==> src/rtl/reg_map_pkg.sv <==
// Shared definitions for the register-map responder: address offsets, FSM states,
// register select codes and reset values.
package reg_map_pkg;

    localparam int unsigned ADDR_CTRL     = 32'h000;
    localparam int unsigned ADDR_STATUS   = 32'h004;
    localparam int unsigned ADDR_SCRATCH  = 32'h008;
    localparam int unsigned ADDR_IRQ_STAT = 32'h00C;
    localparam int unsigned ADDR_IRQ_EN   = 32'h010;
    localparam int unsigned ADDR_CYCLE    = 32'h014;

    localparam logic [31:0] CTRL_RST     = 32'h0000_0000;
    localparam logic [31:0] SCRATCH_RST  = 32'h0000_0000;
    localparam logic [31:0] STATUS_RST   = 32'h0000_0000;
    localparam logic [31:0] CYCLE_RST    = 32'h0000_0000;
    localparam logic [7:0]  IRQ_STAT_RST = 8'h00;
    localparam logic [7:0]  IRQ_EN_RST   = 8'h00;

    typedef enum logic [1:0] {
        ST_IDLE,
        ST_WAIT,
        ST_RESP
    } state_e;

    typedef enum logic [2:0] {
        SEL_CTRL,
        SEL_STATUS,
        SEL_SCRATCH,
        SEL_IRQ_STAT,
        SEL_IRQ_EN,
        SEL_CYCLE,
        SEL_NONE
    } reg_sel_e;

    function automatic logic [31:0] bitMerge(input logic [31:0] oldVal,
                                             input logic [31:0] wrVal,
                                             input logic [31:0] biten);
        return (oldVal & ~biten) | (wrVal & biten);
    endfunction

endpackage

==> src/rtl/reg_map_irq_bank.sv <==
// Interrupt status (W1C, hardware set wins over clear) and enable registers,
// with a registered interrupt output.
module reg_map_irq_bank
    import reg_map_pkg::*;
(
    input  logic       clk,
    input  logic       rst,
    input  logic       i_stat_clr,
    input  logic       i_en_wr,
    input  logic [7:0] i_wr_data,
    input  logic [7:0] i_biten,
    input  logic [7:0] i_hw_set,
    output logic [7:0] o_stat,
    output logic [7:0] o_en,
    output logic       o_irq
);

    logic [7:0] r_stat;
    logic [7:0] r_en;
    logic       r_irq;
    logic [7:0] w_clrMask;

    assign w_clrMask = i_stat_clr ? (i_wr_data & i_biten) : 8'h00;

    // Set is OR-ed after the clear so a simultaneous hardware pulse survives.
    always_ff @(posedge clk or posedge rst) begin
        if (rst) begin
            r_stat <= IRQ_STAT_RST;
            r_en   <= IRQ_EN_RST;
            r_irq  <= 1'b0;
        end else begin
            r_stat <= (r_stat & ~w_clrMask) | i_hw_set;
            if (i_en_wr) begin
                r_en <= (r_en & ~i_biten) | (i_wr_data & i_biten);
            end
            r_irq <= |(r_stat & r_en);
        end
    end

    assign o_stat = r_stat;
    assign o_en   = r_en;
    assign o_irq  = r_irq;

endmodule

==> src/rtl/reg_map_responder.sv <==
// Bus register-map responder: accepts one request in IDLE, optionally waits,
// then returns a one-cycle response and commits writes as RESP ends.
module reg_map_responder
    import reg_map_pkg::*;
#(
    parameter int DATA_WIDTH  = 32,
    parameter int ADDR_WIDTH  = 11,
    parameter int WAIT_STATES = 0
) (
    input  logic                  clk,
    input  logic                  rst,
    input  logic                  bus_req,
    input  logic                  bus_req_is_wr,
    input  logic [ADDR_WIDTH-1:0] bus_addr,
    input  logic [DATA_WIDTH-1:0] bus_wr_data,
    input  logic [DATA_WIDTH-1:0] bus_wr_biten,
    output logic                  bus_ready,
    output logic [DATA_WIDTH-1:0] bus_rd_data,
    output logic                  bus_err,
    input  logic [31:0]           hw_status,
    input  logic [7:0]            hw_irq_set,
    output logic [31:0]           ctrl_out,
    output logic                  irq
);

    localparam int WAIT_LAST = (WAIT_STATES > 0) ? WAIT_STATES - 1 : 0;

    state_e                r_state;
    state_e                w_next;
    logic [3:0]            r_waitCnt;
    reg_sel_e              r_sel;
    logic                  r_isWr;
    logic [DATA_WIDTH-1:0] r_wrData;
    logic [DATA_WIDTH-1:0] r_biten;
    logic [31:0]           r_status;
    logic [DATA_WIDTH-1:0] r_ctrl;
    logic [DATA_WIDTH-1:0] r_scratch;
    logic [31:0]           r_cycle;
    logic [DATA_WIDTH-1:0] r_rdData;
    logic                  r_err;

    reg_sel_e              w_selIn;
    reg_sel_e              w_sel;
    logic                  w_isWr;
    logic [31:0]           w_status;
    logic [DATA_WIDTH-1:0] w_rdMux;
    logic                  w_errMux;
    logic                  w_accept;
    logic                  w_enterResp;
    logic                  w_commit;
    logic [7:0]            w_irqStat;
    logic [7:0]            w_irqEn;

    always_ff @(posedge clk or posedge rst) begin
        if (rst) begin
            r_state <= ST_IDLE;
        end else begin
            r_state <= w_next;
        end
    end

    always_comb begin
        w_next = r_state;
        case (r_state)
            ST_IDLE: if (bus_req) w_next = (WAIT_STATES == 0) ? ST_RESP : ST_WAIT;
            ST_WAIT: if (r_waitCnt == 4'd0) w_next = ST_RESP;
            ST_RESP: w_next = ST_IDLE;
            default: w_next = ST_IDLE;
        endcase
    end

    always_comb begin
        bus_ready   = (r_state == ST_RESP);
        bus_rd_data = bus_ready ? r_rdData : '0;
        bus_err     = bus_ready ? r_err : 1'b0;
    end

    always_comb begin
        w_selIn = SEL_NONE;
        if (bus_addr[1:0] == 2'b00) begin
            case (bus_addr)
                ADDR_WIDTH'(ADDR_CTRL):     w_selIn = SEL_CTRL;
                ADDR_WIDTH'(ADDR_STATUS):   w_selIn = SEL_STATUS;
                ADDR_WIDTH'(ADDR_SCRATCH):  w_selIn = SEL_SCRATCH;
                ADDR_WIDTH'(ADDR_IRQ_STAT): w_selIn = SEL_IRQ_STAT;
                ADDR_WIDTH'(ADDR_IRQ_EN):   w_selIn = SEL_IRQ_EN;
                ADDR_WIDTH'(ADDR_CYCLE):    w_selIn = SEL_CYCLE;
                default:                    w_selIn = SEL_NONE;
            endcase
        end
    end

    // With zero wait states RESP is entered on the accept edge, so use live inputs.
    assign w_accept    = (r_state == ST_IDLE) && bus_req;
    assign w_enterResp = (w_next == ST_RESP) && (r_state != ST_RESP);
    assign w_sel       = (r_state == ST_IDLE) ? w_selIn : r_sel;
    assign w_isWr      = (r_state == ST_IDLE) ? bus_req_is_wr : r_isWr;
    assign w_status    = (r_state == ST_IDLE) ? hw_status : r_status;
    assign w_commit    = (r_state == ST_RESP) && r_isWr;

    always_comb begin
        w_rdMux  = '0;
        w_errMux = 1'b0;
        case (w_sel)
            SEL_CTRL:     w_rdMux = r_ctrl;
            SEL_STATUS:   w_rdMux = DATA_WIDTH'(w_status);
            SEL_SCRATCH:  w_rdMux = r_scratch;
            SEL_IRQ_STAT: w_rdMux = DATA_WIDTH'(w_irqStat);
            SEL_IRQ_EN:   w_rdMux = DATA_WIDTH'(w_irqEn);
            SEL_CYCLE:    w_rdMux = DATA_WIDTH'(r_cycle);
            default:      w_errMux = 1'b1;
        endcase
        if (w_isWr) begin
            w_rdMux = '0;
        end
    end

    always_ff @(posedge clk or posedge rst) begin
        if (rst) begin
            r_waitCnt <= 4'd0;
            r_sel     <= SEL_NONE;
            r_isWr    <= 1'b0;
            r_wrData  <= '0;
            r_biten   <= '0;
            r_status  <= STATUS_RST;
            r_ctrl    <= CTRL_RST;
            r_scratch <= SCRATCH_RST;
            r_cycle   <= CYCLE_RST;
            r_rdData  <= '0;
            r_err     <= 1'b0;
        end else begin
            r_cycle <= r_cycle + 32'd1;
            if (w_accept) begin
                r_sel     <= w_selIn;
                r_isWr    <= bus_req_is_wr;
                r_wrData  <= bus_wr_data;
                r_biten   <= bus_wr_biten;
                r_status  <= hw_status;
                r_waitCnt <= 4'(WAIT_LAST);
            end else if (r_state == ST_WAIT && r_waitCnt != 4'd0) begin
                r_waitCnt <= r_waitCnt - 4'd1;
            end
            if (w_enterResp) begin
                r_rdData <= w_rdMux;
                r_err    <= w_errMux;
            end
            if (w_commit && r_sel == SEL_CTRL) begin
                r_ctrl <= bitMerge(r_ctrl, r_wrData, r_biten);
            end
            if (w_commit && r_sel == SEL_SCRATCH) begin
                r_scratch <= bitMerge(r_scratch, r_wrData, r_biten);
            end
        end
    end

    reg_map_irq_bank u_irqBank (
        .clk        (clk),
        .rst        (rst),
        .i_stat_clr (w_commit && r_sel == SEL_IRQ_STAT),
        .i_en_wr    (w_commit && r_sel == SEL_IRQ_EN),
        .i_wr_data  (r_wrData[7:0]),
        .i_biten    (r_biten[7:0]),
        .i_hw_set   (hw_irq_set),
        .o_stat     (w_irqStat),
        .o_en       (w_irqEn),
        .o_irq      (irq)
    );

    assign ctrl_out = r_ctrl;

endmodule

==> config.mk <==
export PLATFORM = ihp-sg13g2
export DESIGN_NAME = reg_map_responder
export DESIGN_NICKNAME = d
export VERILOG_FILES = /design/src/rtl/reg_map_pkg.sv /design/src/rtl/reg_map_irq_bank.sv /design/src/rtl/reg_map_responder.sv
export SDC_FILE = /design/constraint.sdc
export NUM_CORES = 1
export LEC_CHECK = 0
export BUFFER_PORTS_ARGS = -buffer_cell sg13g2_buf_4
export CAP_MARGIN = 20
export CORE_UTILIZATION = 44
export CTS_CLUSTER_DIAMETER = 80
export CTS_CLUSTER_SIZE = 8
export DETAILED_ROUTE_END_ITERATION = 16
export GPL_TIMING_DRIVEN = 0
export PLACE_DENSITY_LB_ADDON = 0.3
export SLEW_MARGIN = 40
export SYNTH_ARGS = -nofsm -noshare
export SYNTH_HDL_FRONTEND = slang
export SYNTH_SLANG_ARGS = --single-unit
==> constraint.sdc <==
create_clock -name clk -period 12.8 [get_ports clk]
set_input_delay 0.64 -clock clk [delete_from_list [all_inputs] [get_ports clk]]
set_output_delay 0.64 -clock clk [all_outputs]
set_load 0.05 [all_outputs]
* Word level (Yosys, flattened, before mapping)
Index checks and enable logic that the tools add are counted.
** Cells by class
- Multipliers :: 0
- Bitwise logic cells :: 14
- $add $sub $neg :: 2
- Reduce and logical (&&, ||, !) cells :: 18
- Shift operators :: 0
- Eq/ne operators :: 17
- Div/mod/pow operators :: 0
- Mux-type cells :: 16
- $lt $le $gt $ge :: 0
** Operators by type and width (count)
- $pmux 32 s6 :: 1
- $and 32x32->32 :: 3
- $mux 32 :: 3
- $or 32x32->32 :: 2
- $add 32x1->32 const B :: 1
- $and 8x8->8 :: 4
- $not 32->32 :: 1
- $eq 11x4->1 const B :: 2
- $eq 11x5->1 const B :: 2
- $pmux 3 s6 :: 1
- $not 8->8 :: 2
- $or 8x8->8 :: 2
- $eq 3x2->1 const B :: 4
- $eq 11x3->1 const B :: 1
- $logic_not 11->1 :: 1
- $eq 3x3->1 const B :: 3
- $logic_and 1x1->1 :: 8
- $mux 4 :: 2
- $mux 8 :: 1
- $reduce_or 8->1 :: 1
- $logic_not 3->1 :: 2
- $mux 3 :: 2
- $reduce_or 6->1 :: 1
- $eq 2x2->1 const B :: 2
- 11 further kinds :: 15
** Word-level totals
- Output and inout port bits :: 67
- Bits in writable memories :: 0
- Bits in latches :: 0
- Register bits :: 252
- Bits in read-only memories :: 0
- Word-level logic and storage cells :: 82
- Memories :: 0

* Longest topological paths before layout
Gate-level depths: netlist of the first run.
- Word-level depth :: 7
- Mapped depth :: 10

* Cells and area by module
Synthesis of the first run repeated with hierarchy kept, for this count alone.
** Unflattened totals
- Cells, all modules :: 962
- Area, all modules :: 21108.4 um2
** By module, submodules not included
- reg_map_responder :: times used 1, seq. area each 11512.4 um2, area each 19834.9 um2, cells an instance 907
- reg_map_irq_bank :: times used 1, seq. area each 832.8 um2, area each 1273.6 um2, cells an instance 55

* Worst setup path after synthesis of the first run
Ideal clock, no wire load.
- Path type :: input to register
- Start :: in bus_addr[0]
- End :: reg r_rdData[13]
- Setup time :: 0.126 ns
- Path slack :: 10.946 ns
- Path buffers :: 2
- Arrival :: 1.728 ns
- Stages :: 8
- Cell sequence :: nor4_2 > nand2_2 > o21ai_1 > buf_2 > buf_2 > mux2_1 > a221oi_1 > o21ai_1
** Between the ends
- Word-level cells in the longest chain between the ends :: 7
- Elaborated cells between the ends (all ways) :: 18
- Those cells by class :: eq/ne (10); mux (5); reduce/logical (3)
** RTL lines
- start, declared :: RTL line reg_map_responder.sv:14 : input logic [ADDR_WIDTH-1:0] bus_addr,
- $eq 11x5->1 (tied with other cells) :: RTL line reg_map_responder.sv:81 : case (bus_addr)
- $pmux 3 s6 :: RTL line reg_map_responder.sv:81
- $mux 3 (*) :: RTL line reg_map_responder.sv:80 : if (bus_addr[1:0] == 2'b00) begin
- $mux 3 (*) :: RTL line reg_map_responder.sv:96 : assign w_sel = (r_state == ST_IDLE) ? w_selIn : r_sel;
- $eq 3x3->1 (tied with other cells) :: RTL line reg_map_responder.sv:104 : case (w_sel)
- $pmux 32 s6 (*) :: RTL line reg_map_responder.sv:104
- $mux 32 (*) :: RTL line reg_map_responder.sv:113 : if (w_isWr) begin
- end signal, assigned :: RTL line reg_map_responder.sv:144 : r_rdData <= w_rdMux;
- end, declared :: RTL line reg_map_responder.sv:39 : logic [DATA_WIDTH-1:0] r_rdData;
Mark *: on every way between the ends. The rest lies on a longest branch, timed or not.
A chain may end at the register's enable or synchronous reset.

* Worst setup path after layout of the first run
- Start :: in bus_addr[9]
- End :: reg r_rdData[4]
** Between the ends
- Word-level cells in the longest chain between the ends :: 7
- Elaborated cells between the ends (all ways) :: 17
- Those cells by class :: eq/ne (10); mux (5); reduce/logical (2)
** RTL lines (RTL line)
- $eq 11x5->1 (tied with other cells) :: reg_map_responder.sv:81
- $pmux 3 s6 (*) :: reg_map_responder.sv:81
- $mux 3 (*) :: reg_map_responder.sv:80
- $mux 3 (*) :: reg_map_responder.sv:96
- $eq 3x3->1 (tied with other cells) :: reg_map_responder.sv:104
- $pmux 32 s6 (*) :: reg_map_responder.sv:104
- $mux 32 (*) :: reg_map_responder.sv:113
Marks and branches as above.

==> metrics.md, run 1 <==
| Metric | Value |
|---|---|
| Outcome | `finished, final reports clean` |
| Number of tap cells added at floorplan | `0` |
| Relative area change from synthesis to final layout | `23.3%` |
| Synthesized netlist cell count | `roughly 1k` |
| Standard-cell row count | `between 50 and 60` |
| H-tree depth reported by CTS | `3` |
| Combinational family with the most area after synthesis | `multiplexers` |
| Maximum ir drop on the vdd rail | `around 1400 uV` |
| Initial antenna violation count | `0` |
| Worst flop-to-flop path startpoint | `r_state[0]` |
| Leak | `around 1600 nW` |
| Die Span Y | `256 um` |
| Commonest non-fill, non-tap cell in the layout | `dfrbpq_1` |
| Highest-delay cell along the critical path | `nor4_2` |
| Worst hold path endpoint | `r_rdData[24]` |
| Final Critical Period | `2.45 ns` |
| Nets@finish | `between 1k and 1.5k` |
| I/O pin total | `between 150 and 200` |
| Share of synthesized area spent on multiplexers | `about a fifth` |
| Aggregate routed wire length | `about 49 mm` |
| Yosys reg bits | `between 200 and 300` |
| Hold buffer count at cts | `0` |
| GRT Overall Usage | `9.91%` |
| Avg Vias per Cell | `~6.5` |
| Share of the synthesized area in compound gates (AO/OA/AOI/OAI) | `7.74%` |
| Resized cells post-CTS | `0` |
| Top library cells by usage in the layout, fill and taps aside | `dfrbpq_1 (252), mux2_1 (222), buf_4 (186)` |
| Global-route wire length before repair | `approximately 70 mm` |
| Standard cell core area | `0.0483 mm2` |
| Worst Skew | `between 0.01 and 0.015 ns` |
| Unrepaired setup endpoints after global routing | `false` |
| Final Non-Filler Cells | `1,323` |
| Simple logic cell fraction of the synthesized area | `10.5%` |
| Total power density per cell area | `approximately 71 mW/mm2` |
| Hold Vio Cnt, Final | `0` |
| Synth top area cells | `dfrbpq_1 (58%), mux2_1 (19%), nand2_1 (4.3%)` |
| Via count | `between 8k and 9k` |
| Number of nets produced by synthesis | `between 1k and 1.5k` |
| RD Place Congestion | `~0.54` |
| Avg Cell Area, Syn | `~21 um2` |
| Crit-path cells | `buf_4 > nor4_2 > nand2_2 > o21ai_1 > buf_2 > buf_2 > buf_1 > buf_2 > buf_1 > nor4_1 > a221oi_1` |
| Horizontal die dimension | `256 um` |
| Count of endpoints failing setup in the final report | `0` |
| Total of warnings raised by yosys | `1` |
| Average wire per standard cell | `around 37 um` |
| Worst setup path class | `input port to flop` |
| Clk sinks | `between 200 and 300` |
| HPWL Detailed | `between 30 and 40 mm` |
| Worst Min Path Start | `r_rdData[24]` |
| Buffers added on ports | `between 150 and 200` |
| Number of iterations in the first detailed-routing pass | `4` |
| Post-synth design cell area | `~0.021 mm2` |
| Violation count after the first detailed-routing iteration | `approximately 460` |
| Final cycle utilization of the critical path | `about a fifth` |
| Diodes inserted | `0` |
| Initial Utilization | `between 40% and 50%` |
| Critical Path Start | `bus_addr[9]` |
| Max_cap viols | `0` |
| Total instance count after detailed placement | `roughly 1.3k` |
| Element type at the critical path start | `input port` |
| Setup TNS after final layout | `0 ns` |
| Post CTS Setup Buffer Count | `0` |
| Root buf cell | `buf_8` |
| Number of buffers inserted during clock tree synthesis | `between 40 and 50` |
| Unique masters post-synth | `34` |
| R2R depth | `11` |
| Required time at the endpoint of the critical path | `around 13 ns` |
| CTS clk-pin slew, worst paths | `around 0.030 ns` |
| Via count of the first global-routing pass | `9,122` |
| Post-synthesis sequential area ratio | `a little under three fifths` |
| Hold Path Stages | `2` |
| Clock Tree Buf Depth | `3` |
| Ratio of cells with drive above 1 in the final layout | `between 10% and 20%` |
| Biggest area consumer among synthesized cells | `dfrbpq_1` |
| Arrival time at the worst endpoint | `about 2.6 ns` |
| Most repeated library cell on the critical path | `buf_2` |
| Proportion of netlist area held by the largest area contributor | `between 50% and 60%` |
| End of the worst register-to-register path | `r_rdData[4]` |
| Transition time at the pin with the least slew margin | `slightly below 0.4 ns` |
| DRC | `0` |
| Number of pins exceeding their max-slew limit in the final report | `0` |
| Die Outline Area | `around 0.065 mm2` |
| Number of nets with antenna violations after detailed routing | `0` |
| Max incr delay on CP | `0.31 ns` |
| FF-to-FF setup slack | `around 11 ns` |
| Crit. End Element | `flop` |
| Pins over their fanout limit | `0` |
| Maximum fanout along the worst path | `8` |
| Top achievable clock speed | `408 MHz` |
| Hold Crit Class | `flop to flop` |
| Area share of xor/xnor cells in the synthesized design | `under 10%` |
| Headroom to the max-slew limit | `~84%` |
| Maximum number of pins on one net before global-route repair | `9` |
| Clock latency of the later-clocked register in the worst-skew pair | `0.30 ns` |
| Clock tree from TritonCTS | `done` |
| Total overflow reported by the global router | `0` |
-- report_power, final --
group | internal (mW) | total (mW) | switching [mW]
registers | 1.11 | 1.13 | 0.0219
logic | 0.0568 | 0.100 | 0.0432
clock network | 0.415 | 0.643 | 0.227
total | 1.58 | 1.88 | 0.292
-- worst max path at each step --
stage	to	slack, ns	cells past startpoint
after global routing	r_rdData[4]	10.27	11
after floorplan	ctrl_out[0]	7.69	1
after detailed placement	r_rdData[4]	10.10	11
after global placement	r_status[25]	5.94	2
final	r_rdData[4]	10.35	11
after CTS	r_rdData[4]	10.41	11
-- sequential cells by signal, indices dropped and copies added (netlist names) --
name / cells
r_sel: 3
u_irqBank.o_irq: 1
u_irqBank.o_stat: 8
r_isWr: 1
ctrl_out: 32
r_state: 2
r_cycle: 32
r_biten: 32
r_wrData: 32
r_rdData: 32
r_status: 32
r_scratch: 32
u_irqBank.o_en: 8
r_waitCnt: 4
r_err: 1
-- per-layer routing --
metal / vias up / share of wire [%] / track usage [%] / wire length, um
Metal1: 4401 / - / - / -
Metal2: 3989 / 51 / 23.5 / 25200
Metal3: 156 / 47 / 16.6 / 23200
Metal4: 2 / 2.3 / 0.166 / 1140
Metal5: - / 0.0081 / 0 / 4
-- area by class of cell --
type,instances,area [um2]
clock inverters,1,10.9
repair buffers,276,3330
inverters,19,103
fillers,2526,21800
multi-input cells,664,8410
flip-flops and latches,252,12300
plain buffers,70,593
clock buffers,41,1660
-- Yosys cell counts --
cell / count
dfrbpq_1: 252
mux2_1: 222
nand2_1: 128
buf_1: 48
and2_1: 42
a22oi_1: 40
o21ai_1: 38
a21o_1: 30
a221oi_1: 27
xnor2_1: 23
inv_1: 19
nand3_1: 19
buf_2: 17
nor2_1: 16
a21oi_1: 12
nor2b_1: 11
nor3_1: 9
nand4_1: 8
xor2_1: 8
nor4_1: 7
and3_1: 6
and4_1: 3
buf_4: 3
nor4_2: 3
or2_1: 3
buf_8: 2
nand2b_1: 2
mux2_2: 1
nand2_2: 1
nor2_2: 1
nor2b_2: 1
nor3_2: 1
or3_1: 1
or4_1: 1
-- logic make-up (layout without fill, tap and decap cells) --
family,after synthesis,count (layout)
muxes,223,223
xor gates and xnor gates,31,31
DFF,252,252
buffers and inverters,89,407
AOI/OAI and AO/OA,147,147
and+or+nand+nor,263,263
-- stage by stage --
step	util (%)	area (um2)	power, mW	worst slack (ns)	hold slack, ns
floorplan	-	21500	1.20	7.69	0.261
CTS	54.8	26500	1.88	10.41	0.284
global route	54.8	26500	1.92	10.27	0.298
detailed placement	51.3	24800	1.24	10.10	0.277
finish	54.8	26500	1.88	10.35	0.280
global placement	49.9	24100	1.25	5.94	0.273
-- worst max-delay path: cells and delay by family --
family,cells,cell delay [ns]
AO/OA/AOI/OAI,2,0.23
buffers and inverters,6,1.09
AND/OR/NAND/NOR,3,0.62
(Power assumes the default switching activity.)
==> run 2, diff against run 1 <==
- ABC_AREA: default -> 1
- clock period: 12.8 -> 2.4 ns (I/O delays scaled with it)
==> metrics.md, run 2 <==
| Metric | Value |
|---|---|
| Top library cells by usage in the layout, fill and taps aside | `nand2_1 (253), dfrbpq_1 (250), buf_4 (186)` |
| Arrival time at the worst endpoint | `2.41 ns (-0.19 ns)` |
| Worst Skew | `0.00918 ns (-0.00167 ns)` |
| Diodes inserted | `0 (unchanged)` |
| Relative area change from synthesis to final layout | `30.6%` |
| Number of buffers inserted during clock tree synthesis | `41 (unchanged)` |
| Global Route Metal3 Usage | `17.5% (+0.86 points)` |
| Initial antenna violation count | `0 (unchanged)` |
| Yosys reg bits | `252 (unchanged)` |
| Clock tree from TritonCTS | `done` |
| Buffers added on ports | `185 (+1.1%)` |
| Unique masters post-synth | `25 (-26%)` |
| Most repeated library cell on the critical path | `nor3_2` |
| Die Outline Area | `0.0637 mm2 (-2.7%)` |
| Internal power | `9.50 mW (+500%)` |
| Final Non-Filler Cells | `1,654 (+25%)` |
| Via count | `10.1k (+18%)` |
| FF-to-FF setup slack | `0.17 ns (-10.48 ns)` |
| Global Route Metal2 Usage | `25.5% (+2.0 points)` |
| Maximum ir drop on the vdd rail | `19,300 uV (+1300%)` |
| Root buf cell | `buf_8` |
| R2R depth | `14 (+3)` |
| Average wire per standard cell | `31.6 um (-16%)` |
| Worst hold path endpoint | `r_status[29]` |
| Pins over their fanout limit | `0 (unchanged)` |
| Maximum number of pins on one net before global-route repair | `9 (unchanged)` |
| Kind of cell adding the most delay to the critical path | `simple AND/OR/NAND/NOR gates` |
| Worst setup path class | `flop to flop` |
| Most used standard cell by instance count after synthesis | `nand2_1` |
| Total overflow reported by the global router | `0 (unchanged)` |
| Worst Min Path Start | `hw_status[29]` |
| DRC | `0 (unchanged)` |
| Maximum fanout along the worst path | `5 (-3)` |
| Headroom to the max-slew limit | `59.0% (-25 points)` |
| Highest-delay cell along the critical path | `dfrbpq_2` |
| Metal4 Use GR | `0.433% (+0.27 points)` |
| Commonest cells post-synth | `nand2_1 (253), dfrbpq_1 (252), o21ai_1 (142)` |
| Hold Crit Class | `input port to flop` |
| Buf+Inv Stages, Crit Path | `2 (-4)` |
| H-tree depth reported by CTS | `3 (unchanged)` |
| I/O pin total | `186 (unchanged)` |
| Number of nets with antenna violations after detailed routing | `0 (unchanged)` |
| Total power density per cell area | `442 mW/mm2 (+520%)` |
| Synth top area cells | `dfrbpq_1 (59%), nand2_1 (8.8%), o21ai_1 (6.2%)` |
| Max incr delay on CP | `0.20 ns (-0.11 ns)` |
| End of the worst register-to-register path | `r_cycle[31]` |
| Number of iterations in the first detailed-routing pass | `5 (+1)` |
| Synthesized netlist cell count | `1,241 (+23%)` |
| Total of warnings raised by yosys | `1 (unchanged)` |
| Switching power of the nets | `2.52 mW (+760%)` |
| Hold Path Stages | `3 (+1)` |
| Layout Cell Area excl Fill | `0.0272 mm2 (+2.6%)` |
| Avg Vias per Cell | `6.11 (-5.5%)` |
| Biggest area consumer among synthesized cells | `dfrbpq_1` |
| Standard cell core area | `0.0467 mm2 (-3.2%)` |
| Aggregate routed wire length | `52.2 mm (+5.5%)` |
| Clk sinks | `252 (unchanged)` |
| Nets@finish | `1,774 (+23%)` |
| Worst flop-to-flop path startpoint | `r_cycle[0]` |
| Post-synthesis sequential area ratio | `59.4% (+1.8 points)` |
| Number of tap cells added at floorplan | `0 (unchanged)` |
| Horizontal die dimension | `252 um (-1.3%)` |
| Violation count after the first detailed-routing iteration | `495 (+8.1%)` |
| Final cycle utilization of the critical path | `between 90% and 100%` |
| Clock Tree Buf Depth | `3 (unchanged)` |
| Global-route wire length before repair | `77.4 mm (+7.7%)` |
| Sequential cell fraction of total power | `57.9% (-2.5 points)` |
| Comb pwr share | `13.5% (+8.2 points)` |
| Count of endpoints failing setup in the final report | `0 (unchanged)` |
| Proportion of netlist area held by the largest area contributor | `59.4% (+1.8 points)` |
| Crit-path cells | `nand2_2 > nor3_2 > nand4_1 > buf_2 > nor3_2 > nand4_1 > nor3_2 > nand4_1 > nor3_2 > nand4_1 > buf_4 > nor3_2 > nand3_1 > nand2_1` |
| CTS clk-pin slew, worst paths | `0.03 ns (about the same)` |
| Initial Utilization | `44.5% (+0.070 points)` |
| Switching Share | `20.9% (+5.4 points)` |
| Hold Vio Cnt, Final | `0 (unchanged)` |
| Avg Cell Area, Syn | `16.8 um2 (-22%)` |
| Die Span Y | `252 um (-1.3%)` |
| Number of nets produced by synthesis | `1,360 (+21%)` |
| Top achievable clock speed | `between 400 and 500 MHz` |
| Ratio of cells with drive above 1 in the final layout | `14.4% (-4.8 points)` |
| Leak | `1420 nW (-9.4%)` |
| Commonest non-fill, non-tap cell in the layout | `nand2_1` |
| Total instance count after detailed placement | `1,523 (+19%)` |
| RD Place Congestion | `0.534 (-1.4%)` |
| Outcome | `finished, final reports clean` |
| HPWL Detailed | `41.1 mm (+4.4%)` |
| Post-synth design cell area | `0.0208 mm2 (-3.1%)` |
| Standard-cell row count | `57 (-1.7%)` |
| Final Critical Period | `roughly 2.2 ns` |
| Number of pins exceeding their max-slew limit in the final report | `0 (unchanged)` |
| Post-Place Cell Area | `0.0242 mm2 (-2.4%)` |
| Busiest metal layer after global routing | `Metal2` |
| Via count of the first global-routing pass | `10.3k (+13%)` |
| Required time at the endpoint of the critical path | `2.57 ns (-10.38 ns)` |
| Element type at the critical path start | `flop` |
| Crit. End Element | `flop` |
| Max_cap viols | `0 (unchanged)` |
| Transition time at the pin with the least slew margin | `1.03 ns (+0.634 ns)` |
| Clock latency of the later-clocked register in the worst-skew pair | `0.29 ns (about the same)` |
| GRT Overall Usage | `10.7% (+0.74 points)` |
| Clock share of power | `28.6% (-5.7 points)` |
| Most instantiated flip-flop cell in the synthesis netlist | `dfrbpq_1` |
==> run 2: changes by cell type in the layout (fill, tap and decap cells not counted), moves of 40 or more <==
cell and change:
o21ai_1 +104, a21oi_1 +70, dlygate4sd3_1 +71, nor2_1 +94, mux2_1 -188, nand2_1 +125, inv_1 +115, and2_1 -40
==> run 2: worst max path at each step <==
stage	startpoint	to	slack [ns]	depth (start not counted)
2_1_floorplan	r_cycle[0]	r_cycle[29]	0.27	13
3_3_place_gp	r_cycle[0]	r_cycle[31]	-0.21	13
3_5_place_dp	r_cycle[0]	r_cycle[29]	-0.28	13
4_1_cts	r_cycle[0]	r_cycle[31]	0.001	13
5_1_grt	r_cycle[1]	r_cycle[31]	-0.008	14
6_report	r_cycle[0]	r_cycle[31]	0.17	14
==> run 2: power by group through the flow <==
stage / logic, mW / registers (mW) / clock network, mW
CTS: 1.62 / 6.96 / 3.44
global placement: 1.47 / 7.00 / 0
detailed placement: 1.55 / 7.00 / 0
finish: 1.62 / 6.96 / 3.44
global route: 1.76 / 7.02 / 3.59
floorplan: 0.608 / 7.20 / 0
==> run 2: logic make-up (layout without fill, tap and decap cells) <==
kind of cell / Yosys count / count (layout) / synth area share (%)
AO/OA/AOI/OAI: 304 / 304 / 14.3
multiplexers: 34 / 34 / 2.97
AND/OR/NAND/NOR: 441 / 441 / 16.6
buffers and inverters: 192 / 605 / 5.56
flip-flops: 252 / 252 / 59.4
XOR/XNOR: 18 / 18 / 1.26
==> run 2: metal layers <==
metal,wire length (um),vias to the layer above
Metal1,-,5145
Metal2,26200,4725
Metal3,24100,231
Metal4,1960,0
Metal5,0,-
==> run 2: timing repair <==
| item | CTS | global route |
|---|---|---|
| endpoints found under the hold margin | 60 | 11 |
| gates resized for setup | 0 | 2 |
| hold buffers | 60 | 11 |
| setup buffers | 5 | 13 |
| setup endpoints to repair | 8 | 7 |
| pin swaps | 6 | 10 |
==> run 2: final cells by class <==
type	count	area, um2
clock buffer	41	1660
timing repair buffer	371	4680
multi-input combinational	797	7290
fill	2473	19600
clock inverter	1	10.9
buffer	57	421
sequential	252	12300
inverter	135	740
==> run 2: through the flow <==
stage	worst slack, ns	utilization [%]	hold WS (ns)	total power [mW]	TNS, ns
after global routing	-0.00842	58.1	0.000208	12.4	-0.00842
final	0.166	58.1	0.0211	12.0	0
after global placement	-0.212	50.2	0.277	8.47	-1.14
after floorplan	0.270	-	0.213	7.81	0
after CTS	0.00140	57.5	0.000613	12.0	0
after detailed placement	-0.280	51.7	0.279	8.54	-1.69
==> run 2: worst min-delay path, delay by kind of cell <==
family | cells | cell delay, ns
AOI/OAI and AO/OA | 1 | 0.06
buffers and inverters | 2 | 0.10
==> run 3, diff against run 2 <==
- ABC_AREA: 1 -> default
- SLEW_MARGIN: 40 -> default
- clock period: 2.4 -> 2.3 ns (I/O delays scaled with it)
==> metrics.md, run 3 (same netlist as run 1, synthesis figures left out) <==
| Metric | Value |
|---|---|
| Outcome | `finished, final reports clean` |
| Highest-delay cell along the critical path | `buf_1` |
| Crit-path cells | `nor2b_1 > buf_2 > buf_1 > nand2_1 > nor2_1 > and2_1 > buf_1 > buf_1 > buf_1 > nand2_1 > mux2_1` |
| Required time at the endpoint of the critical path | `2.47 ns (-0.10 ns)` |
| Average wire per standard cell | `35.8 um (+13%)` |
| Ratio of cells with drive above 1 in the final layout | `18.3% (+3.8 points)` |
| Total overflow reported by the global router | `0 (unchanged)` |
| Element type at the critical path start | `flop` |
| Number of nets with antenna violations after detailed routing | `0 (unchanged)` |
| Layout Cell Area excl Fill | `0.0278 mm2 (+2.2%)` |
| Die Span Y | `256 um (+1.4%)` |
| Clk sinks | `252 (unchanged)` |
| Final Critical Period | `2.12 ns (-0.111 ns)` |
| Crit. End Element | `flop` |
| Worst setup path class | `flop to flop` |
| Aggregate routed wire length | `50.1 mm (-4.0%)` |
| FF-to-FF setup slack | `0.18 ns (about the same)` |
| Diodes inserted | `0 (unchanged)` |
| Via count of the first global-routing pass | `9,386 (-9.1%)` |
| Global-route wire length before repair | `72.8 mm (-6.0%)` |
| Count of endpoints failing setup in the final report | `0 (unchanged)` |
| End of the critical path | `r_scratch[8]` |
| Clock tree from TritonCTS | `done` |
| Total power density per cell area | `379 mW/mm2 (-14%)` |
| HPWL Detailed | `39.3 mm (-4.3%)` |
| Path length in cells of the critical path | `11 (-3)` |
| FILL cells | `2,466 (-0.28%)` |
| Critical Path Start | `r_state[1]` |
| Transition time at the pin with the least slew margin | `0.399 ns (-0.630 ns)` |
| Root buf cell | `buf_8` |
| Final cycle utilization of the critical path | `92.3% (-0.80 points)` |
| RD Place Congestion | `0.539 (+0.94%)` |
| Most repeated library cell on the critical path | `buf_1` |
| Max incr delay on CP | `0.32 ns (+0.12 ns)` |
| I/O pin total | `186 (unchanged)` |
| Max_cap viols | `0 (unchanged)` |
| Worst flop-to-flop path startpoint | `r_state[1]` |
| Top library cells by usage in the layout, fill and taps aside | `dfrbpq_1 (252), mux2_1 (222), buf_4 (186)` |
| Worst Skew | `0.00851 ns (-0.000667 ns)` |
| Horizontal die dimension | `256 um (+1.4%)` |
| Headroom to the max-slew limit | `84.1% (+25 points)` |
| Resized cells post-CTS | `0 (unchanged)` |
| Maximum ir drop on the vdd rail | `5020 uV (-74%)` |
| Number of buffers inserted during clock tree synthesis | `41 (unchanged)` |
| Commonest non-fill, non-tap cell in the layout | `dfrbpq_1` |
| GRT Overall Usage | `9.93% (-0.72 points)` |
| Maximum number of pins on one net before global-route repair | `9 (unchanged)` |
| Standard cell core area | `0.0483 mm2 (+3.3%)` |
| Initial antenna violation count | `0 (unchanged)` |
| Placement-stage worst setup slack | `0.103 ns (+0.383 ns)` |
| Top achievable clock speed | `471 MHz (+5.3%)` |
| Setup TNS after final layout | `0 ns (unchanged)` |
| Standard-cell row count | `58 (+1.8%)` |
| Maximum fanout along the worst path | `8 (+3)` |
| Die Outline Area | `0.0654 mm2 (+2.7%)` |
| Buf+Inv Stages, Crit Path | `5 (+3)` |
| Arrival time at the worst endpoint | `2.30 ns (-0.11 ns)` |
| R2R depth | `11 (-3)` |
| H-tree depth reported by CTS | `3 (unchanged)` |
| Leak | `1510 nW (+6.3%)` |
| End of the worst register-to-register path | `r_scratch[8]` |
| DRC | `0 (unchanged)` |
| Clock Tree Buf Depth | `3 (unchanged)` |
| Number of iterations in the first detailed-routing pass | `4 (-1)` |
| Hold Crit Class | `input port to flop` |
| Avg Vias per Cell | `6.37 (+4.3%)` |
| Nets@finish | `1,521 (-14%)` |
| Clock latency of the later-clocked register in the worst-skew pair | `0.29 ns (about the same)` |
| Initial Utilization | `44.4% (-0.070 points)` |
| Relative area change from synthesis to final layout | `29.4%` |
| Number of tap cells added at floorplan | `0 (unchanged)` |
| Buffers added on ports | `183 (-1.1%)` |
| Hold Vio Cnt, Final | `0 (unchanged)` |
| Unrepaired setup endpoints after global routing | `false` |
| Kind of cell adding the most delay to the critical path | `buffers and inverters` |
| CTS clk-pin slew, worst paths | `0.03 ns (about the same)` |
| Final worst setup slack | `0.178 ns (+0.0115 ns)` |
| Pins over their fanout limit | `0 (unchanged)` |
| Post-Place Cell Area | `0.0248 mm2 (+2.4%)` |
| Via count | `8,925 (-12%)` |
| Violation count after the first detailed-routing iteration | `493 (-0.40%)` |
| Number of pins exceeding their max-slew limit in the final report | `0 (unchanged)` |
## run 3: power breakdown
part / internal, mW / switching, mW / total (mW)
registers: 6.18 / 0.121 / 6.30
logic: 0.388 / 0.258 / 0.646
clock network: 2.31 / 1.27 / 3.58
total: 8.88 / 1.64 / 10.5
## run 3: what timing repair did
item / 4_1_cts / 5_1_grt
endpoints found under the setup margin: 0 / 0
setup buffers: 0 / 0
hold buffers: 52 / 28
hold endpoints to repair: 52 / 28
## run 3: per-layer routing
| metal | part of all wire, % | track usage, % | vias to the layer above | routed length, um |
|---|---|---|---|---|
| Metal1 | - | - | 4570 | - |
| Metal3 | 47 | 16.7 | 170 | 23600 |
| Metal2 | 51 | 23.5 | 4182 | 25400 |
| Metal5 | 0.086 | 0 | - | 43 |
| Metal4 | 2.2 | 0.0795 | 3 | 1100 |
## run 3: stage by stage
step	util (%)	hold slack (ns)	std cells	power [mW]
floorplan	-	0.211	1005	6.63
global placement	49.9	0.274	1188	6.87
detailed placement	51.3	0.278	1279	6.90
CTS	56.5	0.000462	1373	10.5
global route	57.5	0.000111	1401	10.8
finish	57.5	0.0214	1401	10.5
## run 3: how the worst min path moves through the flow
stage          depth (start not counted)                   to              from
2_1_floorplan                          2               r_isWr     bus_req_is_wr
3_3_place_gp                           2         r_rdData[22]      r_rdData[22]
3_5_place_dp                           2  u_irqBank.o_stat[4]     hw_irq_set[4]
4_1_cts                                2          r_biten[18]  bus_wr_biten[18]
5_1_grt                                2          r_status[0]      hw_status[0]
6_report                               2         r_wrData[13]   bus_wr_data[13]
## run 3: area by class of cell
cell class	count	area (um2)	share of cell area, %
plain buffers	70	593	2.14
inverters	19	109	0.392
clock inverters	1	10.9	0.0392
repair buffers	354	4620	16.7
flip-flops and latches	252	12300	44.5
clock buffers	41	1660	5.99
multi-input cells	664	8410	30.3
